## src/rtl/ram_arb_pkg.sv

```systemverilog
// ram_arb_pkg: shared definitions for the ram_flip scratch-RAM arbiter.
//   - default RAM geometry (16 x 8)
//   - port identifiers used to index request/grant vectors ([0]=A, [1]=B)
//   - sequencer state encoding
package ram_arb_pkg;

  localparam int DEF_ADDR_W = 4;
  localparam int DEF_DATA_W = 8;

  localparam logic PORT_A = 1'b0;
  localparam logic PORT_B = 1'b1;

  typedef enum logic [1:0] {
    ST_IDLE   = 2'd0,
    ST_ACCESS = 2'd1,
    ST_RESP   = 2'd2
  } state_e;

endpackage

```

## src/rtl/ram_arb_if.sv

```systemverilog
// ram_arb_if: bundle of the two requester ports and the ram_flip control bus.
//   a_*/b_* : req/we/adrs/wdata from requesters, gnt/ack/rdata back to them
//   ram_*   : enable/read/adrs/data_in to the RAM, data_out from the RAM
// Modports:
//   slave  - the arbiter (consumes requests, drives the RAM)
//   master - the surrounding logic (requesters and RAM)
interface ram_arb_if
  import ram_arb_pkg::*;
#(
  parameter int ADDR_W = DEF_ADDR_W,
  parameter int DATA_W = DEF_DATA_W
) ();

  logic              a_req;
  logic              a_we;
  logic [ADDR_W-1:0] a_adrs;
  logic [DATA_W-1:0] a_wdata;
  logic              a_gnt;
  logic              a_ack;
  logic [DATA_W-1:0] a_rdata;

  logic              b_req;
  logic              b_we;
  logic [ADDR_W-1:0] b_adrs;
  logic [DATA_W-1:0] b_wdata;
  logic              b_gnt;
  logic              b_ack;
  logic [DATA_W-1:0] b_rdata;

  logic              ram_enable;
  logic              ram_read;
  logic [ADDR_W-1:0] ram_adrs;
  logic [DATA_W-1:0] ram_data_in;
  logic [DATA_W-1:0] ram_data_out;

  modport slave (
    input  a_req, a_we, a_adrs, a_wdata,
    output a_gnt, a_ack, a_rdata,
    input  b_req, b_we, b_adrs, b_wdata,
    output b_gnt, b_ack, b_rdata,
    output ram_enable, ram_read, ram_adrs, ram_data_in,
    input  ram_data_out
  );

  modport master (
    output a_req, a_we, a_adrs, a_wdata,
    input  a_gnt, a_ack, a_rdata,
    output b_req, b_we, b_adrs, b_wdata,
    input  b_gnt, b_ack, b_rdata,
    input  ram_enable, ram_read, ram_adrs, ram_data_in,
    output ram_data_out
  );

endinterface

```

## src/rtl/ram_arbiter_rr_arb2.sv

```systemverilog
// rr_arb2: combinational 2-way round-robin pick.
//   req [1:0] in  : request pair, indexed by PORT_A / PORT_B
//   ptr       in  : port that wins a tie
//   gnt [1:0] out : one-hot winner, all-zero when nothing is requested
module rr_arb2
  import ram_arb_pkg::*;
(
  input  logic [1:0] req,
  input  logic       ptr,
  output logic [1:0] gnt
);

  always_comb begin
    gnt = req;
    if (req == 2'b11) begin
      gnt         = 2'b00;
      gnt[ptr]    = 1'b1;
    end
  end

endmodule

```

## src/rtl/ram_arbiter.sv

```systemverilog
// ram_arbiter: round-robin arbiter/sequencer sharing the 16x8 ram_flip RAM
// between the SPI engine (port A) and the host logic (port B).
// Ports:
//   clk, rst   : system clock, asynchronous active-high reset
//   a_lock     : (RAM_ARB_LOCK_EN builds only) A holds the RAM across
//                back-to-back transactions while high
//   bus        : ram_arb_if.slave - requester handshakes and RAM controls
// Optional feature macro: RAM_ARB_LOCK_EN
//
// state     | meaning
// ----------+------------------------------------------------------------
// ST_IDLE   | waiting for req; winner's operands latched on leaving
// ST_ACCESS | RAM enabled for one cycle with latched operands
// ST_RESP   | ack to owner, read data taken from RAM, pointer advanced
module ram_arbiter
  import ram_arb_pkg::*;
#(
  parameter int ADDR_W = DEF_ADDR_W,
  parameter int DATA_W = DEF_DATA_W
) (
  input  logic    clk,
  input  logic    rst,
`ifdef RAM_ARB_LOCK_EN
  input  logic    a_lock,
`endif
  ram_arb_if.slave bus
);

  state_e            state_q, state_d;
  logic              ptr_q, ptr_d;
  logic              owner_q, owner_d;
  logic              we_q, we_d;
  logic [ADDR_W-1:0] adrs_q, adrs_d;
  logic [DATA_W-1:0] wdata_q, wdata_d;
  logic [DATA_W-1:0] a_rdata_q, a_rdata_d;
  logic [DATA_W-1:0] b_rdata_q, b_rdata_d;
`ifdef RAM_ARB_LOCK_EN
  logic              lock_q, lock_d;
`endif

  logic [1:0]        req_vec;
  logic [1:0]        win;
  logic              b_req_eff;
  logic [DATA_W-1:0] resp_data;

  // A locked burst in progress hides B from the picker entirely.
  always_comb begin
    b_req_eff = bus.b_req;
`ifdef RAM_ARB_LOCK_EN
    if (a_lock && bus.a_req) begin
      b_req_eff = 1'b0;
    end
`endif
  end

  assign req_vec = {b_req_eff, bus.a_req};

  rr_arb2 u_rr_arb2 (
    .req (req_vec),
    .ptr (ptr_q),
    .gnt (win)
  );

  // Writes return zero so a stale RAM output never leaks to the requester.
  assign resp_data = we_q ? '0 : bus.ram_data_out;

  always_comb begin
    state_d     = state_q;
    ptr_d       = ptr_q;
    owner_d     = owner_q;
    we_d        = we_q;
    adrs_d      = adrs_q;
    wdata_d     = wdata_q;
    a_rdata_d   = a_rdata_q;
    b_rdata_d   = b_rdata_q;
`ifdef RAM_ARB_LOCK_EN
    lock_d      = lock_q;
`endif
    bus.ram_enable = 1'b0;
    bus.ram_read   = 1'b0;
    bus.a_gnt      = 1'b0;
    bus.b_gnt      = 1'b0;
    bus.a_ack      = 1'b0;
    bus.b_ack      = 1'b0;

    case (state_q)
      ST_IDLE: begin
        if (win[PORT_A] || win[PORT_B]) begin
          state_d = ST_ACCESS;
          if (win[PORT_B]) begin
            owner_d = PORT_B;
            we_d    = bus.b_we;
            adrs_d  = bus.b_adrs;
            wdata_d = bus.b_wdata;
          end else begin
            owner_d = PORT_A;
            we_d    = bus.a_we;
            adrs_d  = bus.a_adrs;
            wdata_d = bus.a_wdata;
          end
`ifdef RAM_ARB_LOCK_EN
          lock_d = win[PORT_A] & a_lock;
`endif
        end
      end

      ST_ACCESS: begin
        bus.ram_enable = 1'b1;
        bus.ram_read   = ~we_q;
        bus.a_gnt      = (owner_q == PORT_A);
        bus.b_gnt      = (owner_q == PORT_B);
        state_d        = ST_RESP;
      end

      ST_RESP: begin
        bus.a_gnt = (owner_q == PORT_A);
        bus.b_gnt = (owner_q == PORT_B);
        bus.a_ack = (owner_q == PORT_A);
        bus.b_ack = (owner_q == PORT_B);
        if (owner_q == PORT_A) begin
          a_rdata_d = resp_data;
        end else begin
          b_rdata_d = resp_data;
        end
        ptr_d = ~owner_q;
`ifdef RAM_ARB_LOCK_EN
        if (lock_q) begin
          ptr_d = PORT_A;
        end
`endif
        state_d = ST_IDLE;
      end

      default: begin
        state_d = ST_IDLE;
      end
    endcase
  end

  // rdata is visible combinationally during the ack cycle and held after.
  assign bus.a_rdata     = a_rdata_d;
  assign bus.b_rdata     = b_rdata_d;
  assign bus.ram_adrs    = adrs_q;
  assign bus.ram_data_in = wdata_q;

  always_ff @(posedge clk or posedge rst) begin
    if (rst) begin
      state_q   <= ST_IDLE;
      ptr_q     <= PORT_A;
      owner_q   <= PORT_A;
      we_q      <= 1'b0;
      adrs_q    <= '0;
      wdata_q   <= '0;
      a_rdata_q <= '0;
      b_rdata_q <= '0;
`ifdef RAM_ARB_LOCK_EN
      lock_q    <= 1'b0;
`endif
    end else begin
      state_q   <= state_d;
      ptr_q     <= ptr_d;
      owner_q   <= owner_d;
      we_q      <= we_d;
      adrs_q    <= adrs_d;
      wdata_q   <= wdata_d;
      a_rdata_q <= a_rdata_d;
      b_rdata_q <= b_rdata_d;
`ifdef RAM_ARB_LOCK_EN
      lock_q    <= lock_d;
`endif
    end
  end

endmodule

```

## src/flat_wrapper.sv

```systemverilog
// flat-port wrapper written by rule: the top's interface ports become plain ports
module ram_arbiter_flat import ram_arb_pkg::*;
#(
  parameter int ADDR_W = DEF_ADDR_W,
  parameter int DATA_W = DEF_DATA_W
)
  (clk, rst, bus_a_req, bus_a_we, bus_a_adrs, bus_a_wdata, bus_a_gnt, bus_a_ack, bus_a_rdata, bus_b_req, bus_b_we, bus_b_adrs, bus_b_wdata, bus_b_gnt, bus_b_ack, bus_b_rdata, bus_ram_enable, bus_ram_read, bus_ram_adrs, bus_ram_data_in, bus_ram_data_out);
  ram_arb_if #(.ADDR_W(ADDR_W), .DATA_W(DATA_W)) bus_i ();
  input  logic clk;
  input  logic rst;
  input wire logic [$bits(bus_i.a_req)-1:0] bus_a_req;
  input wire logic [$bits(bus_i.a_we)-1:0] bus_a_we;
  input wire logic [$bits(bus_i.a_adrs)-1:0] bus_a_adrs;
  input wire logic [$bits(bus_i.a_wdata)-1:0] bus_a_wdata;
  output wire logic [$bits(bus_i.a_gnt)-1:0] bus_a_gnt;
  output wire logic [$bits(bus_i.a_ack)-1:0] bus_a_ack;
  output wire logic [$bits(bus_i.a_rdata)-1:0] bus_a_rdata;
  input wire logic [$bits(bus_i.b_req)-1:0] bus_b_req;
  input wire logic [$bits(bus_i.b_we)-1:0] bus_b_we;
  input wire logic [$bits(bus_i.b_adrs)-1:0] bus_b_adrs;
  input wire logic [$bits(bus_i.b_wdata)-1:0] bus_b_wdata;
  output wire logic [$bits(bus_i.b_gnt)-1:0] bus_b_gnt;
  output wire logic [$bits(bus_i.b_ack)-1:0] bus_b_ack;
  output wire logic [$bits(bus_i.b_rdata)-1:0] bus_b_rdata;
  output wire logic [$bits(bus_i.ram_enable)-1:0] bus_ram_enable;
  output wire logic [$bits(bus_i.ram_read)-1:0] bus_ram_read;
  output wire logic [$bits(bus_i.ram_adrs)-1:0] bus_ram_adrs;
  output wire logic [$bits(bus_i.ram_data_in)-1:0] bus_ram_data_in;
  input wire logic [$bits(bus_i.ram_data_out)-1:0] bus_ram_data_out;
  assign bus_i.a_req = bus_a_req;
  assign bus_i.a_we = bus_a_we;
  assign bus_i.a_adrs = bus_a_adrs;
  assign bus_i.a_wdata = bus_a_wdata;
  assign bus_a_gnt = bus_i.a_gnt;
  assign bus_a_ack = bus_i.a_ack;
  assign bus_a_rdata = bus_i.a_rdata;
  assign bus_i.b_req = bus_b_req;
  assign bus_i.b_we = bus_b_we;
  assign bus_i.b_adrs = bus_b_adrs;
  assign bus_i.b_wdata = bus_b_wdata;
  assign bus_b_gnt = bus_i.b_gnt;
  assign bus_b_ack = bus_i.b_ack;
  assign bus_b_rdata = bus_i.b_rdata;
  assign bus_ram_enable = bus_i.ram_enable;
  assign bus_ram_read = bus_i.ram_read;
  assign bus_ram_adrs = bus_i.ram_adrs;
  assign bus_ram_data_in = bus_i.ram_data_in;
  assign bus_i.ram_data_out = bus_ram_data_out;
  ram_arbiter #(.ADDR_W(ADDR_W), .DATA_W(DATA_W)) u_core (.clk(clk), .rst(rst), .bus(bus_i));
endmodule
```

## config.mk

```make
export PLATFORM = ihp-sg13g2
export DESIGN_NAME = ram_arbiter_flat
export DESIGN_NICKNAME = d
export VERILOG_FILES = /design/src/rtl/ram_arb_pkg.sv /design/src/rtl/ram_arb_if.sv /design/src/rtl/ram_arbiter_rr_arb2.sv /design/src/rtl/ram_arbiter.sv /design/src/flat_wrapper.sv
export SDC_FILE = /design/constraint.sdc
export NUM_CORES = 1
export LEC_CHECK = 0
export BUFFER_PORTS_ARGS = -buffer_cell sg13g2_buf_2
export CORE_UTILIZATION = 45
export DETAILED_ROUTE_END_ITERATION = 7
export PLACE_DENSITY = 0.78
export SLEW_MARGIN = 20
export SYNTH_ARGS = -nofsm -noshare
export SYNTH_HDL_FRONTEND = slang
export SYNTH_SLANG_ARGS = --single-unit
```

## constraint.sdc

```tcl
create_clock -name clk -period 0.8 [get_ports clk]
set_input_delay 0.04 -clock clk [delete_from_list [all_inputs] [get_ports clk]]
set_output_delay 0.04 -clock clk [all_outputs]
set_load 0.01 [all_outputs]
```

; ---- After elaboration in Yosys (flattened, before gate mapping)
; Index checks and enable logic that the tools add are counted.
[word_totals]
ff_bits = 33
inputBits = 38
elab_cells = 41
[op_classes]
magnitude_cmp = 2
eq_ne = 4
muxes = 20
bitwise_logic = 2
n_reduce_logical = 5
[op_table]
columns = operator, count
row1 = two-way mux 8 bit, 6
row2 = two-way mux 1 bit, 9
row3 = "equality test 2 bit, second input constant", 2
row4 = two-way mux 2 bit, 2
row5 = two-way mux 4 bit, 1
row6 = case mux 2 bit (2 select lines), 1
row7 = "equality test 2 x 1 -> 1 bit, second input constant", 1
row8 = logical NOT 2 bit, 1
row9 = "less-than comparator 1 x 2 -> 1 bit, second input constant", 1
row10 = "inequality test 2 x 1 -> 1 bit, second input constant", 1
row11 = NOT 1 bit, 2
row12 = AND reduction 2 bit, 1
row13 = OR reduction 2 bit, 1
row14 = demux 1 bit (select 1 bit), 1
row15 = ">= comparator 1 bit, second input constant", 1
row16 = logical AND 1 bit, 1
row17 = logical OR 1 bit, 1

; ---- Depth between registers and ports, before layout
; Gate-level depths: netlist (run 1).
[logic_depth]
word_depth = 8
ltp_mapped = 5
ltp_nobuf = 3

; ---- Cells and area by module
; From an unflattened synthesis (run 1), not the netlist that was laid out.
[unflattened]
hier_cells = 111
area_unflattened_um2 = 2743.4
[modules_own_cells]
columns = mod, instances, cells_each, area_each_um2, seq_area_each_um2
row1 = ram_arbiter, 1, 107, 2710.7, 1616.6
row2 = rr_arb2, 1, 4, 32.7, 0.0

; ---- Worst setup path after synthesis (run 1)
; OpenSTA, ideal clock, no wires.
[synth_timing]
kind = register to register
from = register u_core.state_q[0]
to = register u_core.a_rdata_q[0]
setup_time_ps = 132
t_arrival_ps = 695
slack_ps = -27
path_stages_with_launch = 5
synth_period_minus_slack_ps = 827
path_cell_list = dfrbpq_1 -> nand2b_2 -> nor2_1 -> buf_4 -> mux2_1
[synth_via]
elab_chain_len = 2
[synth_lines]
columns = element, line_no
row1 = "start, declared", ram_arbiter.sv:29  ; state_e state_q, state_d;
row2 = "start signal, assigned", ram_arbiter.sv:160  ; state_q <= state_d;
row3 = equality test 2 bit, ram_arbiter.sv:86  ; case (state_q)
row4 = two-way mux 8 bit, ram_arbiter.sv:86
row5 = named net bus_a_rdata[0], flat_wrapper.sv:17  ; output wire logic [$bits(bus_i.a_rdata)-1:0] bus_a_rdata;
row6 = "end signal, assigned", ram_arbiter.sv:166  ; a_rdata_q <= a_rdata_d;
row7 = "end, declared", ram_arbiter.sv:35  ; logic [DATA_W-1:0] a_rdata_q, a_rdata_d;
; The timed path passes the listed nets, and every way through them passes these cells.
; A chain may end at the register's enable or synchronous reset.

; ---- Worst setup path after layout (run 1)
[layout_timing]
from = register u_core.state_q[0]
to = output bus_b_rdata[3]
[layout_via]
elab_chain_len = 2
[layout_lines]
columns = element, line_no
row1 = equality test 2 bit, ram_arbiter.sv:86
row2 = two-way mux 8 bit, ram_arbiter.sv:86
row3 = "end, declared", flat_wrapper.sv:24  ; output wire logic [$bits(bus_i.b_rdata)-1:0] bus_b_rdata;
; No other way between the ends.

==> summary by stage, run 1 <==
Power and ir drop
Of the total power, combinational logic draws 0.399. The worst-case IR drop observed on VDD is 13.7 mV. The proportion of power drawn by the clock network is 0.118.

The sequential cell fraction of total power is 0.483. Summing internal, switching and leakage power gives roughly 0.0072 W. The leakage power is 164 nW. Of the total power, the share spent switching nets is 0.273. Cell internal power was estimated by the tool at 0.00527 W. Dividing total power by cell area gives a power density of 1650 nW/µm². The power dissipated by switching net loads is between 0.0015 and 0.002 W.

Logic synthesis
The synthesis-stage register bit count is 33. The number of nets in the synthesized netlist is about 200. After synthesis the cells add up to 2990 µm². The number of synthesis warnings is 1. The predominant post-synthesis flop cell is sg13g2_dfrbpq_1. Sorting the synthesized cells by how often they occur yields 33 x sg13g2_dfrbpq_1, 28 x sg13g2_a21oi_1, 16 x sg13g2_mux2_1, 14 x sg13g2_and2_1, 14 x sg13g2_o21ai_1. The number of instances in the synthesized netlist is ~160. The most common cell in the synthesized netlist is sg13g2_dfrbpq_1. The post-synthesis cell type with the largest combined area is sg13g2_dfrbpq_1. The compound-cell area share of the yosys netlist is 0.195. Averaged over all synthesized cells, the footprint is about 19 µm². The portion of netlist area occupied by mux cells is 0.0970.

The number of distinct library cells after synthesis is 21. The top cell type's share of synthesized area is 0.540. The share of the synthesized netlist area taken by xor and xnor gates is 0. The post-synthesis share of cell area spent on and, or, nand and nor gates is 0.104.

Of the synthesized area, sequential elements account for 0.540. Ranked by total cell area, the synthesized netlist is headed by sg13g2_dfrbpq_1 54%, sg13g2_mux2_1 9.7%, sg13g2_a21oi_1 8.5%. The dominant combinational cell family by area after synthesis is compound AO/OA/AOI/OAI gates.

Global routing
The combined global-route utilization of all metal layers is 0.0740. The first global-routing pass estimated ~11 mm of wire. The sum of overflow across all layers after global routing is 0. The initial antenna violation count is 0. The largest net degree at the start of global routing is 9. The number of global-route vias before repair is approximately 1800.

Timing
The worst setup slack after layout is -231 ps. The number of hold-slack violations in the final timing report is 0. The hold slack is approximately 31 ps.

Setup repair after global routing could not meet its margin everywhere. The worst path in the final design needs a cycle of 1030 ps, including I/O delays and setup. The number of max-fanout violations in the final report was 0. In the finished design, the share of the clock period the worst path needs comes to 1.29.

The final number of setup-violating endpoints is between 40 and 50. For the pin with the worst max-slew slack, the measured transition is approximately 230 ps. Measured against its own limit, the worst slew margin works out to 0.910. The final count of pins violating max slew was 0. For this run, the top clock speed supported by timing is between 900 and 1000 MHz. For the final database, setup skew stands at ~6.5 ps.

Final layout
After the last flow step, the layout net total stands at between 300 and 400. The fill cell total of the finished layout is 302. In the final layout, the share of cells above drive strength 1 is 0.386. The total inserted antenna cells is 0. The area growth from synthesis to layout is 47.1%.

Once layout is complete, the utilization of the core stands at 0.684.

Die
The starting density of the core is 0.465. The vertical die dimension is around 120 µm. The die is 117 µm wide.

After floorplanning, the core was sized to cover ~6400 µm². The number of tap cells inserted is 0. The initialized floorplan defines 21 standard-cell rows. The die area is 13600 µm². The total I/O pin count is 72.

Min path
In this run the worst hold path is classified as input port to register.

Route
The remaining design rule violation count is 0. The highest layer touched by signal routing is Metal4. The wire length per cell after detailed routing is about 25 µm. The detailed-route vias per instance is 5.54. The detailed router put a total of between 3 and 4 mm of wire on Metal2. The number of optimization iterations in the first detailed-route pass is 4.

The final wirelength is just over 7 mm. The iteration-0 DRC count of the detailed router is around 120. The number of vias in the routed layout is 1633.

The detailed-routed wire length on Metal3 is roughly 3.3 mm. The routed design uses roughly 86 µm of Metal4 wire. The post-detailed-route count of antenna-violating nets is 0.

Setup path
The critical register-to-register path startpoint is u_core.state_q[0]. For the worst setup path, the data arrival time is ~990 ps. The signal on the critical path passes through nand2b_2, or2_1, buf_8, mux2_1, buf_2. Of all nets on the critical path, the largest fanout is 8.

The count of cells along the worst register-to-register path is 5. Data on the critical path is required at its endpoint by between 700 and 800 ps. Following the worst setup path forward leads to its endpoint at bus_b_rdata[3].

The setup path with the least slack is of type register to primary output. The maximum cell stage delay along the critical path is between 150 and 200 ps. STA classifies the critical path startpoint as a register.

The category of the worst setup path capture point is a primary output. The terminus of the critical flop-to-flop path is u_core.bus.ram_data_in[6]. The origin of the worst setup path is u_core.state_q[0].

The library cell contributing the largest single delay on the critical path is sg13g2_dfrbpq_2. Setup slack on the worst reg-to-reg path comes out at -70 ps.

Place
The HPWL after detailed placement is between 5 and 6 mm. Buffers placed on the I/O ports in this run total between 70 and 80. At the end of routability-driven placement, the weighted congestion stood at 0.559.

Clock tree
Buffers inserted during clock tree synthesis total 9. The clock-pin slew of the registers on the worst-case setup and hold paths is 40 ps. In this run the deepest clock path goes through 2 buffers. The tree is rooted in a sg13g2_buf_4.

Clock tree synthesis found a total of 33 sinks. The clock tree synthesis step divided the H-tree into 3 levels. TritonCTS built the clock tree. The clock latency of the later-clocked register in the worst-skew pair is approximately 220 ps.

Status
The final reports fail on setup timing. The run finished, with violations left.

Flow run
Max-cap violations in this run came to 0.
==> routing by layer <==
metal,vias to the layer above,GRT usage
Metal1,860,-
Metal3,17,0.118
Metal5,-,0
Metal2,756,0.187
Metal4,0,0
==> layout by cell type, fill, tap and decap left out <==
master	n
sg13g2_buf_2	82
sg13g2_dfrbpq_1	31
sg13g2_buf_1	28
sg13g2_a21oi_1	27
sg13g2_mux2_1	16
sg13g2_o21ai_1	14
sg13g2_and2_1	14
sg13g2_buf_4	14
sg13g2_a221oi_1	13
sg13g2_dlygate4sd3_1	13
sg13g2_inv_1	11
sg13g2_nor2b_1	9
sg13g2_buf_8	6
sg13g2_inv_2	3
sg13g2_nand2b_2	3
sg13g2_nor2_2	2
sg13g2_or2_1	2
sg13g2_dfrbpq_2	2
sg13g2_or2_2	1
sg13g2_nor2_1	1
sg13g2_a21oi_2	1
sg13g2_a21o_1	1
sg13g2_nand3_1	1
==> what timing repair did <==
action                                  in CTS  in global routing
endpoints found under the setup margin      41                 52
gates resized for setup                      7                 11
hold endpoints to repair                    13                  0
pin swaps                                   16                  3
setup buffers                               20                 17
hold buffers                                13                  0
==> sequential cells by signal (all words and copies together), names as in the netlist <==
name                    flops
u_core.we_q                 1
u_core.state_q              2
u_core.owner_q              1
u_core.b_rdata_q            8
u_core.bus.ram_data_in      8
u_core.a_rdata_q            8
u_core.bus.ram_adrs         4
u_core.ptr_q                1
==> power groups by stage <==
stage                     combinational, W  sequential, W  clock (W)
after floorplan                    0.00135        0.00352          0
after global placement             0.00239        0.00351          0
after detailed placement           0.00243        0.00353          0
after CTS                          0.00279        0.00349   0.000866
after global routing               0.00318        0.00355   0.000942
final                              0.00289        0.00350   0.000852
==> final cells by class <==
cell class | instances | area [µm²] | area share
inverters | 7 | 43.5 | 0.00989
clock buffers | 9 | 131 | 0.0297
multi-input cells | 105 | 1200 | 0.272
flip-flops and latches | 33 | 1620 | 0.368
repair buffers | 134 | 1370 | 0.312
clock inverters | 7 | 38.1 | 0.00865
==> critical path, delay by kind of cell, from the launching register on <==
| family | cells | cell delay, ps |
|---|---|---|
| buffers and inverters | 2 | 190 |
| flip-flops | 1 | 180 |
| multiplexers | 1 | 150 |
| AND/OR/NAND/NOR | 2 | 260 |
==> metrics by stage <==
stage	TNS (ps)	cells	worst slack, ps	area (µm²)
2_1_floorplan	-65.2	158	-8.16	3010
3_3_place_gp	0	245	2.61	3780
3_5_place_dp	-216	245	-19.1	3780
4_1_cts	-5080	293	-230	4350
5_1_grt	-8680	295	-308	4400
6_report	-5400	295	-231	4400
==> worst min-delay path by stage <==
stage / startpoint / to / slack (ps) / depth (start not counted)
2_1_floorplan: bus_a_adrs[0] / u_core.bus.ram_adrs[0] / 150 / 2
6_report: bus_b_req / u_core.owner_q / 30 / 3
5_1_grt: bus_b_req / u_core.owner_q / 30 / 3
4_1_cts: bus_b_req / u_core.owner_q / 20 / 3
3_3_place_gp: bus_a_adrs[0] / u_core.bus.ram_adrs[0] / 220 / 3
3_5_place_dp: bus_a_wdata[2] / u_core.bus.ram_data_in[2] / 220 / 3
==> cell families (layout without fill, tap and decap cells) <==
kind of cell,Yosys count,in the layout
muxes,16,16
AOI/OAI and AO/OA,56,56
buffers and inverters,20,157
DFF,33,33
and+or+nand+nor,33,33
No activity file was read; power rests on OpenSTA's default activity.
==> run 2: changes to the inputs <==
- CORE_UTILIZATION: 45 -> 53
- PLACE_DENSITY: 0.78 -> 0.86
- clock period: 0.8 -> 1.2 ns (I/O delays scaled with it)
==> run 2 against run 1 <==
  * The run now ends clean
  * Clock-buffer cell count did not move
  * Core utilization rose by 3.1 points
  * Register-to-register slack improved by 340 ps
  * Clock power fell by 35%
  * Die area fell by 11%
  * Via count fell by 11%
  * Sequential cell count did not move
  * Routed wire length fell by 12%
  * Clock skew fell by 3.5 ps
  * Sequential share of layout area rose by 5.3 points
  * Largest cell class unchanged
  * Largest power group unchanged
==> summary by stage, run 2 (synthesis gave the netlist of run 1 again) <==
Power and ir drop
The ratio of total power to cell area is 1150 nW/µm² (-30%). The leakage power is 122 nW (-25%). The maximum VDD drop is 7.99 mV (-42%). The post-layout total power is 0.00444 W (-39%).

Global routing
The sum of overflow across all layers after global routing is 0 (unchanged). The first-pass GRT wire length is 10.2 mm (-9.0%). The number of global-route vias before repair is 1579 (-10%). The initial antenna violation count is 0 (unchanged).

The largest net degree at the start of global routing is 9 (unchanged). The combined global-route utilization of all metal layers is 0.0760 (+0.00201).

Setup path
The kind of start point of the critical path is a register. The signal on the critical path passes through nand2b_2, or2_1, buf_8, mux2_1, buf_2. The worst path required time was 1140 ps (+380 ps). The largest individual stage delay along the critical path comes from the cell sg13g2_dfrbpq_2. The count of buffering cells on the critical path with inverters included is 2 (unchanged).

The maximum cell stage delay along the critical path is 200 ps (+20 ps). The data arrival at the endpoint of the critical path is 1070 ps (+80 ps). The critical-path maximum fanout is 8 (unchanged). Broken down by cell family, the worst path's largest delay share belongs to simple AND/OR/NAND/NOR gates. The category of the worst setup path capture point is a primary output.

The classification of the worst setup path is register to primary output.

Final layout
The total area of sequential cells was 1620 µm² (-0.11%). The library cell used most frequently in the layout, excluding fill and tap cells, is sg13g2_buf_2. The total inserted antenna cells is 0 (unchanged). The fill cell total of the finished layout is 255 (-16%). From synthesis to final layout, the design area changed by 28.5%. The area taken by multi-input logic gates is 1190 µm² (-0.91%). The fraction of layout cells with a size suffix above 1 came to 0.360 (-0.0268). The top cell types in the final layout, fill and taps aside, are 73 x sg13g2_buf_2, 32 x sg13g2_dfrbpq_1, 28 x sg13g2_a21oi_1.

The number of nets in the finished design was 286 (-13%).

Die
The total core area is 5380 µm² (-16%). The total I/O pin count is 72 (unchanged). The vertical die dimension came to 110 µm (-5.5%). The site row count is 19 (-9.5%). The die area was 12100 µm² (-11%). The starting density of the core was 0.557 (+0.0918). The overall die width came to 110 µm (-5.5%). The number of tap cells inserted is 0 (unchanged).

Min path
The worst min-delay path category is input port to register.

Timing
The maximum achievable frequency is approximately 900 MHz. The transition time at the pin with the least slew margin is 251 ps (+25.5 ps). The final count of pins violating max slew is 0 (unchanged). The worst setup slack after layout is 66.3 ps (+297 ps). The worst clock skew on the final layout is 2.92 ps (-3.54 ps). The tightest slew margin relative to the limit is 0.900 (-0.0102). The number of max-fanout violations in the final report was 0 (unchanged). The period utilization is 0.945.

The final number of setup-violating endpoints is 0 (-100%). The clock period minus final worst setup slack is ~1100 ps. The number of hold-slack violations in the final timing report came to 0 (unchanged).

Route
The iteration-0 DRC count of the detailed router came to 111 (-4.3%). The final wirelength came to 6.37 mm (-12%). The detailed-route vias per instance came to 5.76 (+4.1%). The wire length on Metal4 came to 49 µm (-43%).

The post-detailed-route count of antenna-violating nets was 0 (unchanged). The detailed-routed wire length on Metal3 is 2.96 mm (-11%). The sum of routed wire segments on Metal2 is 3.36 mm (-12%).

The number of vias in the routed layout was 1458 (-11%). The number of optimization iterations in the first detailed-route pass is 4 (unchanged). The remaining design rule violation count is 0 (unchanged). The wire length per cell after detailed routing is 25.2 µm (+2.4%).

Clock tree
The maximum number of buffers from clock root to sink is 2 (unchanged). The clock latency of the later-clocked register in the worst-skew pair is 220 ps (about the same). The sink count of the clock tree came to 33 (unchanged). The number of CTS-inserted buffers is 9 (unchanged). The CTS root buffer is sg13g2_buf_4. The clock-pin slew of the registers on the worst-case setup and hold paths was 40 ps (about the same).

TritonCTS built the clock tree. The H-tree depth is 3 (unchanged).

Status
The flow ran to the end, and the final reports show no timing, DRC or antenna violations.

Place
The number of port buffers is 71 (unchanged). The weighted congestion reported at the end of routability-driven placement came to 0.535 (-4.3%). The half-perimeter wire length after detailed placement was 5.15 mm (-1.3%). The worst slack at placement is 127 ps (+146 ps).

Flow run
The max-cap check violation count came to 0 (unchanged).
## run 2: changes by cell type in the layout (fill, tap and decap cells not counted), moves of 2 or more
cell                  delta
sg13g2_buf_8             -4
sg13g2_inv_1             +2
sg13g2_dlygate4sd3_1    -13
sg13g2_buf_4             -5
sg13g2_buf_1            -11
sg13g2_inv_2             -2
sg13g2_buf_2             -9
## run 2: through the flow
step | instance area (µm²) | setup TNS (ps) | std cells | hold slack [ps] | utilization
after global placement | 3620 | 0 | 234 | 237 | 0.673
after detailed placement | 3620 | 0 | 234 | 236 | 0.673
after floorplan | 2990 | 0 | 158 | 167 | -
final | 3850 | 0 | 253 | 12.2 | 0.715
after CTS | 3800 | 0 | 250 | 8.20 | 0.707
after global routing | 3850 | -86.3 | 253 | 1.29 | 0.715
## run 2: final timing paths
path	from	endpoint	slack [ps]	cells past startpoint
max reg2reg	u_core.ptr_q	u_core.bus.ram_data_in[4]	270	4
min in group asynchronous	rst	u_core.a_rdata_q[1]	130	2
min	bus_a_wdata[4]	u_core.bus.ram_data_in[4]	10	3
max	u_core.state_q[0]	bus_b_rdata[3]	70	5
min reg2reg	u_core.bus.ram_data_in[4]	u_core.bus.ram_data_in[4]	290	2
max in group asynchronous	rst	u_core.a_rdata_q[7]	760	3
## run 2: routing by layer
metal   up-vias  part of all wire  track usage
Metal4        0            0.0077            0
Metal1      776                 -            -
Metal2      666              0.53        0.193
Metal5        -                 0            0
Metal3       16              0.46        0.120
## run 2: worst register-to-register path: cells and delay by family (launching register included)
family,cells,stage delay [ps]
simple gates,1,170
buf+inv,1,160
compound gates,2,290
flops,1,190
## run 2: repair_timing
item	CTS	global route
setup buffers	0	3
setup endpoints to repair	13	14
gates cloned	0	0
resized for setup	4	3
hold buffers	0	0
pin swaps	0	1
## run 2: cell type report
type / count / area share
flip-flops and latches: 33 / 0.421
multi-input cells: 105 / 0.308
repair buffers: 92 / 0.217
clock buffers: 9 / 0.0340
inverters: 7 / 0.0104
clock inverters: 7 / 0.00991
## run 2: power breakdown
group / switching [W] / internal, W
Sequential: 0.000147 / 0.00219
Combinational: 0.000807 / 0.000744
Clock: 0.000264 / 0.000292
==> run 3: changes to the inputs <==
- PLACE_DENSITY: 0.86 -> 0.9
==> run 3 against run 2 <==
  * Core utilization grew 0.34 points
  * Sequential share of layout area fell by 0.24 points
  * Total power is 0.16% lower
  * Critical path depth stayed put
  * Routed wire length increased by 2.6%
  * Hold slack gained 6.2 ps
  * Combinational power about the same
  * Largest cell class unchanged
  * First-iteration DRC count fell by 48%
  * Sequential power is essentially flat
  * Global-route usage barely moved
  * Largest power group unchanged
  * Clock-buffer cell count is the same
  * Sequential cell count unchanged
==> summary by stage, run 3 (synthesis gave the netlist of run 1 again) <==
Status
The run finished with clean final reports.

Die
The site row count came to 19 (unchanged). The vertical die dimension was 110 µm (unchanged). The starting density of the core is 0.557 (unchanged). The total I/O pin count was 72 (unchanged). The overall die width is 110 µm (unchanged). The number of tap cells inserted is 0 (unchanged). The total core area is 5380 µm² (unchanged).

The die area was 12100 µm² (unchanged).

Route
The final wirelength is 6.54 mm (+2.6%). The wire length on Metal4 is 45 µm (-8.2%). The iteration-0 DRC count of the detailed router is 58 (-48%).

The sum of routed wire segments on Metal2 came to 3.48 mm (+3.5%). The detailed-route vias per instance is 5.61 (-2.6%). The detailed-routed wire length on Metal3 is 3.01 mm (+1.8%). The number of vias in the routed layout is 1437 (-1.4%). The number of optimization iterations in the first detailed-route pass is 4 (unchanged). The wire length per cell after detailed routing was 25.5 µm (+1.4%). The remaining design rule violation count was 0 (unchanged). The post-detailed-route count of antenna-violating nets is 0 (unchanged).

Power and ir drop
The maximum VDD drop is 10.9 mV (+36%). The post-layout total power is 0.00443 W (-0.16%). The power share of the combinational group is 0.350 (about the same). The internal power summed over all cells is 0.00322 W (about the same). The switching part of the total is 0.273 (-0.00152).

The power dissipated by switching net loads was 0.00121 W (-0.71%). The sequential cell fraction of total power is 0.525 (about the same). The proportion of power drawn by the clock network is 0.126 (about the same).

The leakage power is 122 nW (-0.20%). The ratio of total power to cell area came to 1150 nW/µm² (-0.63%).

Timing
The clock period minus final worst setup slack is 1130 ps (+0.598 ps). The hold slack is 18.4 ps (+6.18 ps). The number of hold-slack violations in the final timing report is 0 (unchanged). The final number of setup-violating endpoints came to 0 (unchanged). The tightest slew margin relative to the limit is 0.903 (+0.00264). The maximum achievable frequency came to 882 MHz (about the same). The period utilization came to 0.945 (about the same).

The worst clock skew on the final layout is 3.14 ps (+0.221 ps). The final count of pins violating max slew came to 0 (unchanged). The number of max-fanout violations in the final report is 0 (unchanged). The transition time at the pin with the least slew margin is 244 ps (-6.62 ps).

Global routing
The first-pass GRT wire length is 10.1 mm (-1.2%). The Metal4 track demand over resource is 0 (unchanged). The Metal3 usage in global routing was 0.121 (+0.000589). The largest net degree at the start of global routing is 9 (unchanged). The number of global-route vias before repair is 1553 (-1.6%). The most congested layer reported by global routing is Metal2. The combined global-route utilization of all metal layers came to 0.0756 (-0.000424). The initial antenna violation count is 0 (unchanged). The Metal2 track demand over resource is 0.190 (-0.00277). The sum of overflow across all layers after global routing came to 0 (unchanged).

Place
The weighted congestion reported at the end of routability-driven placement came to 0.541 (+1.3%). The number of port buffers came to 71 (unchanged). The half-perimeter wire length after detailed placement was 5.34 mm (+3.6%).

Clock tree
The clock latency of the later-clocked register in the worst-skew pair is 210 ps (about the same). The H-tree depth is 3 (unchanged). The cell sitting at the root of the clock tree is a sg13g2_buf_4. The clock-pin slew of the registers on the worst-case setup and hold paths is 40 ps (about the same). The sink count of the clock tree came to 33 (unchanged).

The maximum number of buffers from clock root to sink is 2 (unchanged). The number of CTS-inserted buffers came to 9 (unchanged). TritonCTS built the clock tree.

Final layout
The number of nets in the finished design is 289 (+1.0%). The most common library cell in the layout ignoring fill and taps is sg13g2_buf_2. The area growth from synthesis to layout is 29.1%.

The total inserted antenna cells is 0 (unchanged). In the layout the commonest cells are 71 x sg13g2_buf_2, 33 x sg13g2_dfrbpq_1, 28 x sg13g2_a21oi_1. The fill cell total of the finished layout is 244 (-4.3%). The fraction of layout cells with a size suffix above 1 came to 0.348 (-0.0120). The share of the core filled with cells was 0.719 (+0.00337).

Setup path
The critical path goes through nand2b_2, or2_2, buf_1, mux2_1, buf_2. STA classifies the critical path endpoint as a primary output. The critical-path maximum fanout is 5 (-3). The count of cells along the worst register-to-register path is 4 (unchanged). Among all stages on the critical path, the largest delay is contributed by sg13g2_dfrbpq_1.

The data arrival at the endpoint of the critical path is 1070 ps (about the same). The worst setup path is launched from a register. The maximum cell stage delay along the critical path was 200 ps (about the same). The setup path with the least slack is of type register to primary output. The worst path required time came to 1140 ps (about the same).

Flow run
The max-cap check violation count was 0 (unchanged).

Min path
The depth of the worst hold-timing path was 3 (unchanged). The worst hold path belongs to the class input port to register.
## run 3: power groups by stage
stage               logic [W]  clock network [W]  registers, W
global route          0.00171           0.000622       0.00236
global placement      0.00147                  0       0.00234
finish                0.00155           0.000557       0.00233
CTS                   0.00153           0.000564       0.00233
floorplan            0.000882                  0       0.00234
detailed placement    0.00150                  0       0.00234
## run 3: final cells by class
type / count / area, µm² / share of cell area
Timing Repair Buffer: 95 / 851 / 0.220
Multi-Input combinational cell: 105 / 1190 / 0.308
Inverter: 7 / 39.9 / 0.0103
Sequential cell: 33 / 1620 / 0.418
Clock buffer: 9 / 131 / 0.0338
Clock inverter: 7 / 38.1 / 0.00986
## run 3: final timing paths
path / from / to / slack, ps
setup / recovery: u_core.state_q[0] / bus_b_rdata[7] / 70
hold reg to reg: u_core.bus.ram_data_in[0] / u_core.bus.ram_data_in[0] / 290
setup reg to reg: u_core.state_q[0] / u_core.b_rdata_q[7] / 310
max in group asynchronous: rst / u_core.a_rdata_q[6] / 770
min in group asynchronous: rst / u_core.b_rdata_q[6] / 120
hold / removal: bus_a_wdata[3] / u_core.bus.ram_data_in[3] / 20
## run 3: through the flow
step | setup TNS [ps] | area [µm²] | instances | setup slack (ps)
5_1_grt | -5.94 | 3860 | 256 | -3.63
6_report | 0 | 3860 | 256 | 65.7
2_1_floorplan | 0 | 2990 | 158 | 360
4_1_cts | 0 | 3820 | 253 | 5.65
3_3_place_gp | 0 | 3640 | 237 | 206
3_5_place_dp | 0 | 3640 | 237 | 109
## run 3: worst max-delay path: cells and delay by family, from the launching register on
| kind | cells | cell delay (ps) |
|---|---|---|
| buffers and inverters | 2 | 180 |
| muxes | 1 | 150 |
| and+or+nand+nor | 2 | 320 |
| DFF | 1 | 200 |
## run 3: metal layers
metal | up-vias | part of all wire
Metal1 | 784 | -
Metal2 | 639 | 0.53
Metal3 | 14 | 0.46
Metal4 | 0 | 0.0069
Metal5 | - | 0
## run 3: timing repair
| action | CTS | global route |
|---|---|---|
| resized for setup | 4 | 1 |
| hold buffers | 0 | 0 |
| endpoints found under the setup margin | 9 | 9 |
| pin swaps | 0 | 2 |
| setup buffers | 0 | 3 |
